[src/rtl/demux2_buf.sv]
// Registered 1-to-2 demultiplexer: one valid/ready input stream steered by ctrl
// into two independent per-channel FIFOs, each with its own valid/ready output.

module demux2_buf_fifo #(
   parameter int WIDTH = 32,
   parameter int DEPTH = 2
) (
   input  logic                       clk,
   input  logic                       rst,
   input  logic                       push,
   input  logic [WIDTH-1:0]           wdata,
   input  logic                       ready,
   output logic [WIDTH-1:0]           rdata,
   output logic                       valid,
   output logic [$clog2(DEPTH):0]     level,
   output logic                       full
);

   localparam int PW = $clog2(DEPTH);
   localparam int LW = PW + 1;
   localparam logic [LW-1:0] FULL_LEVEL = LW'(DEPTH);

   logic [WIDTH-1:0] mem [DEPTH];
   logic [PW-1:0]    wr_ptr;
   logic [PW-1:0]    rd_ptr;
   logic             pop;

   assign valid = (level != '0);
   assign full  = (level == FULL_LEVEL);
   assign pop   = valid && ready;
   assign rdata = mem[rd_ptr];

   // Storage is cleared on reset so the idle data output is deterministic;
   // pointers wrap naturally because DEPTH is a power of two.
   always_ff @(posedge clk) begin
      if (rst) begin
         for (int i = 0; i < DEPTH; i++) begin
            mem[i] <= '0;
         end
         wr_ptr <= '0;
         rd_ptr <= '0;
         level  <= '0;
      end else begin
         if (push) begin
            mem[wr_ptr] <= wdata;
            wr_ptr      <= wr_ptr + PW'(1);
         end
         if (pop) begin
            rd_ptr <= rd_ptr + PW'(1);
         end
         if (push && !pop) begin
            level <= level + LW'(1);
         end else if (pop && !push) begin
            level <= level - LW'(1);
         end
      end
   end

endmodule

module demux2_buf #(
   parameter int WIDTH = 32,
   parameter int DEPTH = 2
) (
   input  logic                       clk,
   input  logic                       rst,
   input  logic [WIDTH-1:0]           in,
   input  logic                       in_valid,
   output logic                       in_ready,
   input  logic                       ctrl,
   output logic [WIDTH-1:0]           a,
   output logic                       a_valid,
   input  logic                       a_ready,
   output logic [$clog2(DEPTH):0]     a_level,
   output logic [WIDTH-1:0]           b,
   output logic                       b_valid,
   input  logic                       b_ready,
   output logic [$clog2(DEPTH):0]     b_level
);

   logic a_full;
   logic b_full;
   logic push_a;
   logic push_b;

   // Readiness looks only at the addressed FIFO's registered fullness, so a pop
   // in the same cycle never frees a slot for the incoming word.
   assign in_ready = ctrl ? !b_full : !a_full;
   assign push_a   = in_valid && in_ready && !ctrl;
   assign push_b   = in_valid && in_ready &&  ctrl;

   demux2_buf_fifo #(.WIDTH(WIDTH), .DEPTH(DEPTH)) fifo_a (
      .clk   (clk),
      .rst   (rst),
      .push  (push_a),
      .wdata (in),
      .ready (a_ready),
      .rdata (a),
      .valid (a_valid),
      .level (a_level),
      .full  (a_full)
   );

   demux2_buf_fifo #(.WIDTH(WIDTH), .DEPTH(DEPTH)) fifo_b (
      .clk   (clk),
      .rst   (rst),
      .push  (push_b),
      .wdata (in),
      .ready (b_ready),
      .rdata (b),
      .valid (b_valid),
      .level (b_level),
      .full  (b_full)
   );

endmodule

[config.mk]
export PLATFORM = asap7
export DESIGN_NAME = demux2_buf
export DESIGN_NICKNAME = d
export VERILOG_FILES = /design/src/rtl/demux2_buf.sv
export SDC_FILE = /design/constraint.sdc
export NUM_CORES = 1
export LEC_CHECK = 0
export ABC_AREA = 0
export ABC_CLOCK_PERIOD_IN_PS = 430
export BUFFER_PORTS_ARGS = -buffer_cell BUFx3_ASAP7_75t_R
export CAP_MARGIN = 20
export CORE_MARGIN = 1
export CORE_UTILIZATION = 55
export CORNER = TC
export DETAILED_ROUTE_END_ITERATION = 6
export MAX_ROUTING_LAYER = M5
export PLACE_DENSITY = 0.81
export SYNTH_ARGS = -nofsm -noshare
export SYNTH_HDL_FRONTEND = slang
export SYNTH_SLANG_ARGS = --single-unit
[constraint.sdc]
# times in ps, capacitances in fF
create_clock -name clk -period 430 [get_ports clk]
set_input_delay 21.5 -clock clk [delete_from_list [all_inputs] [get_ports clk]]
set_output_delay 21.5 -clock clk [all_outputs]
set_load 5 [all_outputs]
**Word-level counts from Yosys, hierarchy flattened**

Memory sizes are Yosys's and may differ from the RTL's. A register that Yosys moved wholly into a read port is not among the register bits.
Index checks and enable logic that the tools add are counted.

- Flip-flop bits (word level): 8
- Memory bits (writable): 128
- Input bits: 38
- Output and inout bits: 71
- Word-level logic and storage cells: 63
- Memories kept: 2

- $add $sub $neg: 8
- Equal/unequal tests: 2
- Muxes and demuxes: 23
- Reductions and logical operators: 22

Memory list:

| name | words | bits a word | rd ports | clocked after memory_dff | wr ports | line | RTL |
|---|---|---|---|---|---|---|---|
| fifo_a.mem | 2 | 32 | 1 | 1 | 2 | 23 | `logic [WIDTH-1:0] mem [DEPTH];` |
| fifo_b.mem | 2 | 32 | 1 | 1 | 2 | 23 |  |

Operators by type and width:

| cell | number |
|---|---|
| $mux W32 | 2 |
| $reduce_or A32 Y1 | 2 |
| $mux W1 | 17 |
| $logic_and A1 B1 Y1 | 9 |
| $mux W2 | 4 |
| $reduce_bool A2 Y1 | 4 |
| $logic_not A1 Y1 | 7 |
| $add A1 B1 Y1 const B | 4 |
| $add A2 B1 Y2 const B | 2 |
| $eq A2 B2 Y1 const B | 2 |
| $sub A2 B1 Y2 const B | 2 |

**Longest topological paths before layout**

Gate-level depths: netlist of run 1.

- Depth after elaboration: 10
- Gate-level depth with buffers: 7
- Gate-level depth less buffers: 4

**Cells and area by module**

From an unflattened synthesis of run 1, not the netlist that was laid out.

- Cell total of the unflattened synthesis: 701
- Area total of the unflattened synthesis: 91.067 µm²

Modules (own cells, without submodules):

| module | times used | cells each | area each (µm²) | sequential area each (µm²) |
|---|---|---|---|---|
| demux2_buf_fifo | 2 | 347 | 45.271 | 20.120 |
| demux2_buf | 1 | 7 | 0.525 | 0.000 |

**Least setup slack after synthesis of run 1**

OpenSTA, ideal clock, no wires.

- Path kind: reg-to-reg
- Start: register fifo_a.level[0]
- End: memory fifo_a.mem[0][23]
- Library setup time: 20.1 ps
- Data arrival time: 225.4 ps
- Required time: 409.9 ps
- Setup slack: 184.5 ps
- Stages on the path, launching flop included: 7
- Buffers on the path: 2
- Clock period less this slack: 245.5 ps
- Path through: DFFHQNx1 INVx4 OA211x2 BUFx6f NAND2x2 BUFx6f OA211x2

RTL lines:

| item | line | RTL |
|---|---|---|
| start: declaration | 15 | `output logic [$clog2(DEPTH):0] level,` |
| start signal: assignment | 52 | `level <= level + LW'(1);` |
| start signal: assignment | 54 | `level <= level - LW'(1);` |
| end: declaration | 23 |  |

==> flow_metrics.env, run 1 <==
export IMPL_cts_buffers=17
export IMPL_globalRouteOverflowTotal=0
export IMPL_synth_seq_cells=138
export IMPL_antenna_cells=0
export IMPL_fillers=798
export IMPL_hold_violations=0
export IMPL_cts_num_sinks=138
export IMPL_clock_root_buffer="BUFx4"
export IMPL_status="finished, final reports clean"
export IMPL_min_period_ps=348.3
export IMPL_synthCells=740
export IMPL_yosysUniqueCellTypes=28
export IMPL_syn_area_um2=95.54
export IMPL_io_buffers=108
export IMPL_worstPathRequired_ps=409
export IMPL_dp_hpwl_um=1156
export IMPL_critical_path_class="reg -> out"
export IMPL_seq_area_um2=40.28
export IMPL_max_stage_delay_ps=71
export IMPL_cp_common_cell="BUFx3"
export IMPL_cp_start_kind="register"
export IMPL_maxSlewViolCount=0
export IMPL_yosysWarnings=1
export IMPL_layout_common_cells="DFFHQNx1 (135), NAND2x1 (134), OA211x2 (130)"
export IMPL_multi_input_area_um2=43.46
export IMPL_htreeDepth=4
export IMPL_cts_resized=0
export IMPL_crit_slowest_cell="BUFx3"
export IMPL_vdd_drop_max_mv=2.989
export IMPL_core_um2=170.1
export IMPL_avgSynthCellArea_um2=0.1291
export IMPL_cap_violations=0
export IMPL_relSlewSlack=0.3296
export IMPL_syn_num_nets=778
export IMPL_setup_tns_ps=0
export IMPL_yosysTopAreaCellShare=0.4212
export IMPL_timing_final_ws_setup_ps=81.71
export IMPL_ys_top_cells_by_area="DFFHQNx1 (42%), OA211x2 (16%), NAND2x1 (12%)"
export IMPL_cts_buffer_depth=2
export IMPL_leakagePower_uw=0.1064
export IMPL_layout_commonest_cell="DFFHQNx1"
export IMPL_initial_core_util=0.5618
export IMPL_max_clock_freq_mhz=2871
export IMPL_die_height_um=15.18
export IMPL_grt_pass1_vias=6574
export IMPL_ios=109
export IMPL_initialDrtViolationCount=204
export IMPL_area_growth_pct=17.67
export IMPL_dr_total_vias=7118
export IMPL_cp_cell_sequence="BUFx3 > NAND2x1 > OA21x2 > BUFx3"
export IMPL_period_share=0.8100
export IMPL_crit_arrival_ps=327
export IMPL_rows=48
export IMPL_clkTransAtPathRegs_ps=14
export IMPL_post_place_ws_ps=97.34
export IMPL_die_w_um=15.18
export IMPL_grt_max_degree=81
export IMPL_hold_path_class="in -> reg"
export IMPL_fin_skew_ps=4.983
export IMPL_gp_congestion=0.5732
export IMPL_synth_area_leader_cell="DFFHQNx1"
export IMPL_wire_per_inst_um=1.918
export IMPL_rsz0062_at_grt="no"
export IMPL_worstMarginPinSlew_ps=214.5
export IMPL_fin_nets=925
export IMPL_clk_insertion_delay_late_ps=83
export IMPL_crit_buf_inv=2
export IMPL_final_area_um2=112.4
export IMPL_cp_top_family="buffers and inverters"
export IMPL_post_dp_cell_area_um2=101.7
export IMPL_grt_first_pass_wirelength_um=3060
export IMPL_drtAntennaViolNets=0
export IMPL_power_density_nw_per_um2=9218
export IMPL_finalSetupViolations=0
export IMPL_firstDrtPassIters=4
export IMPL_via_per_inst=7.147
export IMPL_die_area_um2=230.4
export IMPL_critPathMaxFanout=64
export IMPL_endpoint_kind="output port"
export IMPL_drive_gt1_frac=0.4944
export IMPL_ys_seq_area_frac=0.4212
export IMPL_wl_um=1910
export IMPL_gr_usage_all_layers=0.1322
export IMPL_drc=0
export IMPL_cts_tree="built"
## per-stage QoR
stage / power [µW] / hold WS, ps / std cells / util
floorplan: 615.3 / 16.21 / 740 / -
global placement: 664.4 / 32.46 / 886 / 0.5978
detailed placement: 666.9 / 32.43 / 886 / 0.5978
CTS: 1039 / 1.959 / 996 / 0.6611
global route: 1061 / 0.5839 / 996 / 0.6611
finish: 1036 / 4.694 / 996 / 0.6611
## cell usage after synthesis
master,instances
DFFHQNx1,138
NAND2x1,134
OA211x2,130
INVx1,101
OA21x2,69
BUFx2,37
OR3x1,36
AO21x1,35
BUFx6f,15
BUFx3,7
AND3x1,5
BUFx12f,5
AND2x2,3
AO211x2,3
AOI21x1,3
AND4x1,2
BUFx4f,2
INVx4,2
NOR2x1,2
OAI21x1,2
XOR2x2,2
AO221x1,1
BUFx4,1
INVx5,1
NAND2x2,1
NOR2x2,1
OR2x2,1
OR2x4,1
## routing by layer
layer	share of wire	global-route usage	wire length [µm]
M3	0.49	0.2017	930
M2	0.37	0.2297	708
M7	0	-	0
M5	0.035	0.03052	66
M6	0	-	0
M4	0.11	0.03312	205
## final timing paths
check / startpoint / end / slack (ps) / cells past startpoint
setup reg to reg: fifo_a.level[1] / fifo_a.mem[1][10] / 82 / 4
setup / recovery: register / b[15] / 82 / 4
hold reg to reg: fifo_b.wr_ptr / fifo_b.wr_ptr / 71 / 2
hold / removal: in[29] / fifo_a.mem[1][29] / 5 / 4
## worst register-to-register path, stage by stage (launching register included)
cell	delay, ps
DFFHQNx1	83
INVx5	17
AO211x2	83
NOR2x2	89
OA211x2	67
## where the power goes
group	switching (µW)	internal, µW	total [µW]
Clock	145	222	367
Combinational	124	116	240
Sequential	16.6	412	429
## cells by family (layout without fill, tap and decap cells)
family / count (synthesis) / count (layout) / share of synthesized area
flops: 138 / 138 / 0.4212
buf+inv: 171 / 331 / 0.1239
xor+xnor: 2 / 2 / 0.003357
compound gates: 243 / 243 / 0.2794
simple gates: 186 / 186 / 0.1721
## repair_timing
action | CTS | global route
setup buffers | 0 | 0
endpoints found under the hold margin | 137 | 0
hold buffers | 78 | 0
## sequential cells by signal (all words and copies together) (netlist names), named ones only
register,cells
fifo_b.wr_ptr,1
fifo_b.level,2
fifo_a.wr_ptr,1
fifo_a.mem,64
fifo_b.rd_ptr,1
fifo_a.rd_ptr,1
fifo_a.level,2
fifo_b.mem,64
## cell type report
class | instances | share of cell area
clock inverters | 4 | 0.002594
multi-input cells | 431 | 0.3866
inverters | 104 | 0.04189
repair buffers | 195 | 0.1432
well taps | 96 | 0.02490
clock buffers | 28 | 0.04254
flip-flops and latches | 138 | 0.3583
Note: power is estimated with default switching activity, not from simulation.
==> run 2, diff against run 1 <==
ABC_CLOCK_PERIOD_IN_PS = 340   (was 430)
clock period = 340 ps   (was 430 ps; I/O delays follow)
==> run 2 against run 1 <==
Against the previous run: clock-buffer cell count decreased by 2; die area unchanged; total power up 34%; cell count is 2.9% higher; core utilization rose by 1.8 points; sequential power increased by 27%; clock skew decreased by 0.071 ps; setup slack got worse by 65 ps; hold slack got worse by 2.6 ps; routed wire length up 0.58%; combinational power increased by 28%; critical path depth is the same; critical endpoint is now b[4]; largest power group unchanged.
==> flow_metrics.env, run 2 (same netlist as run 1, synthesis figures left out) <==
export IMPL_htreeDepth=4
export IMPL_cts_setup_buffers=0
export IMPL_critical_path_class="reg -> out"
export IMPL_antenna_cells=0
export IMPL_period_share=0.9514
export IMPL_power_density_nw_per_um2=12020
export IMPL_cts_buffers=17
export IMPL_rows=48
export IMPL_min_from="in[14]"
export IMPL_crit_arrival_ps=306
export IMPL_layout_commonest_cell="DFFHQNx1"
export IMPL_globalRouteOverflowTotal=0
export IMPL_clk_insertion_delay_late_ps=83
export IMPL_critPathMaxFanout=64
export IMPL_hold_violations=0
export IMPL_multi_input_area_um2=43.46
export IMPL_power_uw=1388
export IMPL_grt_pass1_vias=6698
export IMPL_cts_buffer_depth=2
export IMPL_timing_final_ws_setup_ps=16.54
export IMPL_drtAntennaViolNets=0
export IMPL_fillers=779
export IMPL_relSlewSlack=0.4799
export IMPL_dp_hpwl_um=1140
export IMPL_cp_cell_sequence="BUFx6f > NAND2x1 > OA21x2 > BUFx3"
export IMPL_wire_per_inst_um=1.874
export IMPL_max_clock_freq_mhz=3092
export IMPL_fin_skew_ps=4.913
export IMPL_endpoint_kind="output port"
export IMPL_worstMarginPinSlew_ps=166.4
export IMPL_cts_num_sinks=138
export IMPL_finalSetupViolations=0
export IMPL_ios=109
export IMPL_cp_start_kind="register"
export IMPL_maxSlewViolCount=0
export IMPL_cp_top_family="flip-flops"
export IMPL_die_w_um=15.18
export IMPL_vdd_drop_max_mv=4.328
export IMPL_layout_common_cells="DFFHQNx1 (135), NAND2x1 (134), OA211x2 (130)"
export IMPL_status="finished, final reports clean"
export IMPL_rsz0062_at_grt="no"
export IMPL_r2r_start="fifo_b.level[1]"
export IMPL_grt_first_pass_wirelength_um=3111
export IMPL_clkTransAtPathRegs_ps=15
export IMPL_min_period_ps=323.5
export IMPL_firstDrtPassIters=4
export IMPL_dr_total_vias=7108
export IMPL_via_per_inst=6.935
export IMPL_gp_congestion=0.5701
export IMPL_drc=0
export IMPL_crit_buf_inv=2
export IMPL_worstPathRequired_ps=323
export IMPL_clock_root_buffer="BUFx4"
export IMPL_seq_area_um2=40.28
export IMPL_max_stage_delay_ps=59
export IMPL_leakagePower_uw=0.1101
export IMPL_io_buffers=108
export IMPL_die_height_um=15.18
export IMPL_initialDrtViolationCount=198
export IMPL_cap_violations=0
export IMPL_hold_path_class="in -> reg"
export IMPL_crit_slowest_cell="DFFHQNx2"
export IMPL_fin_nets=954
export IMPL_r2r_slack_ps=66
export IMPL_core_um2=170.1
export IMPL_gr_usage_all_layers=0.1343
export IMPL_drive_gt1_frac=0.5102
export IMPL_initial_core_util=0.5618
export IMPL_cts_tree="built"
export IMPL_die_area_um2=230.4
export IMPL_grt_max_degree=76
export IMPL_post_place_ws_ps=72.77
export IMPL_setup_tns_ps=0
export IMPL_reg_top3="fifo_a.mem: 64 flops, fifo_b.mem: 64 flops"
export IMPL_wl_um=1921
export IMPL_area_growth_pct=20.86
[run 2: cell types whose count changed in the layout (fill, tap and decap cells not counted), sizes merged]
cell / previous run / this run
BUF: 223 / 250
INV: 108 / 110
[run 2: worst paths after layout]
path	to	depth (start not counted)
worst max-delay path	b[4]	4
worst min-delay path	fifo_a.mem[1][14]	4
worst max register to register	fifo_b.mem[0][10]	5
worst min register to register	fifo_b.wr_ptr	2
[run 2: routing by layer]
layer  up-vias  global-route usage  wire length (µm)
M1        2835                   -                 -
M2        3777              0.2365               726
M3         414              0.2060               935
M4          82             0.02829               191
M5           0             0.03160                68
M6           0                   -                 0
M7           -                   -                 0
[run 2: area by class of cell]
cell class / instances / area share
clock buffer: 26 / 0.04773
clock inverter: 6 / 0.004040
inverter: 104 / 0.04078
multi-input combinational: 431 / 0.3764
sequential: 138 / 0.3489
tap: 96 / 0.02424
timing repair buffer: 224 / 0.1580
[run 2: repair_timing]
action / CTS / global route
endpoints found under the hold margin: 137 / 4
hold buffers: 102 / 3
gates resized for setup: 0 / 0
[run 2: through the flow]
stage	instances	hold slack (ps)	util	instance area (µm²)
floorplan	740	11.71	-	95.54
global placement	888	27.83	0.5989	101.8
detailed placement	888	28.09	0.5989	101.8
CTS	1022	0.4770	0.6777	115.3
global route	1025	0.04481	0.6790	115.5
finish	1025	2.079	0.6790	115.5
[run 2: report_power, final]
part | switching, µW | internal, µW | leakage [µW]
Clock | 194 | 344 | 0.00878
Combinational | 157 | 151 | 0.0704
Sequential | 21.6 | 521 | 0.0309
Total | 373 | 1020 | 0.110
[run 2: tightest hold or removal path: cells and delay by family]
kind / cells / cell delay (ps)
compound gates: 1 / 22
buf+inv: 2 / 29
simple gates: 1 / 13
==> run 3, diff against run 2 <==
--- a/constraint.sdc
+++ b/constraint.sdc
@@ -4,2 +4,2 @@
 set_output_delay 17 -clock clk [all_outputs]
-set_load 5 [all_outputs]
+set_load 0.5 [all_outputs]
==> run 3 against run 2 <==
Against the previous run: maximum frequency down 0.18%; cell count up 0.68%; sequential share of layout area down 0.32 points; via count up 0.94%; first-iteration DRC count down 4.0%; critical path depth unchanged; die area unchanged; non-clock buffer count up 7; hold slack better by 6.4 ps; register-to-register slack worse by 9 ps; clock power up 5.0%; critical endpoint is now a[9].
==> flow_metrics.env, run 3 (same netlist as run 1, synthesis figures left out) <==
export IMPL_finalSetupViolations=0
export IMPL_p_clk_frac=0.416
export IMPL_cts_buffer_depth=2
export IMPL_dp_hpwl_um=1188
export IMPL_clk_insertion_delay_late_ps=84
export IMPL_p_sw_frac=0.2446
export IMPL_p_int_uw=1027
export IMPL_dr_total_vias=7175
export IMPL_rows=48
export IMPL_relSlewSlack=0.5340
export IMPL_cts_tree="built"
export IMPL_p_switching_uw=332.4
export IMPL_crit_arrival_ps=307
export IMPL_ios=109
export IMPL_clock_root_buffer="BUFx4"
export IMPL_grt_first_pass_wirelength_um=3071
export IMPL_fin_nets=961
export IMPL_via_per_inst=6.953
export IMPL_critical_path_class="reg -> out"
export IMPL_top_layer_used="M5"
export IMPL_drtAntennaViolNets=0
export IMPL_reg_top3="fifo_a.mem: 64 flops, fifo_b.mem: 64 flops"
export IMPL_p_seq_frac=0.400
export IMPL_wl_m4_um=201
export IMPL_io_buffers=108
export IMPL_firstDrtPassIters=3
export IMPL_worstPathRequired_ps=323
export IMPL_rsz0062_at_grt="no"
export IMPL_power_density_nw_per_um2=11660
export IMPL_wl_um=1938
export IMPL_maxSlewViolCount=0
export IMPL_area_growth_pct=21.99
export IMPL_antenna_cells=0
export IMPL_status="finished, final reports clean"
export IMPL_crit_slowest_cell="DFFHQNx2"
export IMPL_vdd_drop_max_mv=4.182
export IMPL_drc=0
export IMPL_cap_violations=0
export IMPL_drive_gt1_frac=0.5139
export IMPL_cp_cell_sequence="BUFx3 > NAND2x1 > OA21x2 > BUFx3"
export IMPL_initial_core_util=0.5618
export IMPL_setup_tns_ps=0
export IMPL_wire_per_inst_um=1.878
export IMPL_wl_m3_um=957
export IMPL_gr_usage_all_layers=0.1319
export IMPL_htreeDepth=4
export IMPL_core_um2=170.1
export IMPL_gp_congestion=0.5673
export IMPL_die_area_um2=230.4
export IMPL_min_period_ps=324.1
export IMPL_grt_max_degree=71
export IMPL_initialDrtViolationCount=190
export IMPL_hold_path_class="in -> reg"
export IMPL_final_util=0.6854
export IMPL_grt_pass1_vias=6785
export IMPL_clkTransAtPathRegs_ps=15
export IMPL_globalRouteOverflowTotal=0
export IMPL_period_share=0.9531
export IMPL_cts_resized=0
export IMPL_cp_start_kind="register"
export IMPL_worstMarginPinSlew_ps=149.1
export IMPL_cp_common_cell="BUFx3"
export IMPL_max_clock_freq_mhz=3086
export IMPL_leakagePower_uw=0.1113
export IMPL_p_comb_frac=0.184
export IMPL_endpoint_kind="output port"
export IMPL_wl_m2_um=715
export IMPL_cts_buffers=17
export IMPL_die_w_um=15.18
export IMPL_fin_skew_ps=5.293
export IMPL_die_height_um=15.18
export IMPL_max_stage_delay_ps=97
export IMPL_cts_num_sinks=138
export IMPL_critPathMaxFanout=21
export IMPL_layout_commonest_cell="DFFHQNx1"
export IMPL_hold_violations=0
export IMPL_layout_common_cells="DFFHQNx1 (135), NAND2x1 (134), OA211x2 (130)"
run 3: cell count changes in the layout (fill, tap and decap cells not counted), sizes merged:
cell and change:
BUF +6, CKINVDC +1
run 3: per-stage QoR:
| stage | instance area [µm²] | hold slack, ps | power, µW | setup slack (ps) | instances |
|---|---|---|---|---|---|
| floorplan | 95.54 | 11.71 | 720.8 | 105.2 | 740 |
| global placement | 102.0 | 27.91 | 782.8 | 78.45 | 889 |
| detailed placement | 102.0 | 28.13 | 786.2 | 74.35 | 889 |
| CTS | 115.5 | 0.2309 | 1357 | 16.64 | 1017 |
| global route | 116.6 | 5.552 | 1388 | 3.764 | 1032 |
| finish | 116.6 | 8.457 | 1359 | 15.94 | 1032 |
run 3: power groups by stage:
stage,clock network [µW],registers (µW),logic (µW)
floorplan,0,552,169
global placement,0,558,225
detailed placement,0,559,228
CTS,566,544,248
global route,581,545,263
finish,565,544,250
run 3: metal layers:
layer	track usage	up-vias
M3	0.2021	425
M1	-	2849
M7	-	-
M6	-	0
M4	0.03053	87
M5	0.03429	0
M2	0.2270	3814
run 3: final timing paths:
| path | endpoint | depth (start not counted) | from | slack (ps) |
|---|---|---|---|---|
| hold / removal | fifo_b.level[1] | 5 | ctrl | 8 |
| hold reg to reg | register | 2 | fifo_b.rd_ptr | 72 |
| setup / recovery | a[9] | 4 | register | 16 |
| setup reg to reg | fifo_a.mem[1][19] | 3 | fifo_a.wr_ptr | 57 |
run 3: cell type report:
type | instances | area [µm²]
Tap cell | 96 | 2.799
Timing Repair Buffer | 231 | 18.82
Sequential cell | 138 | 40.28
Inverter | 104 | 4.709
Multi-Input combinational cell | 431 | 43.46
Clock inverter | 7 | 0.9040
Fill cell | 786 | 53.51
Clock buffer | 25 | 5.570
run 3: what timing repair did:
item / CTS / global route
hold buffers: 96 / 15
endpoints found under the hold margin: 138 / 33
setup buffers: 0 / 0
run 3: critical path: cells and delay by family (launching register included):
family,cells,cell delay (ps)
flops,1,97
buf+inv,2,75
compound gates,1,25
simple gates,1,20
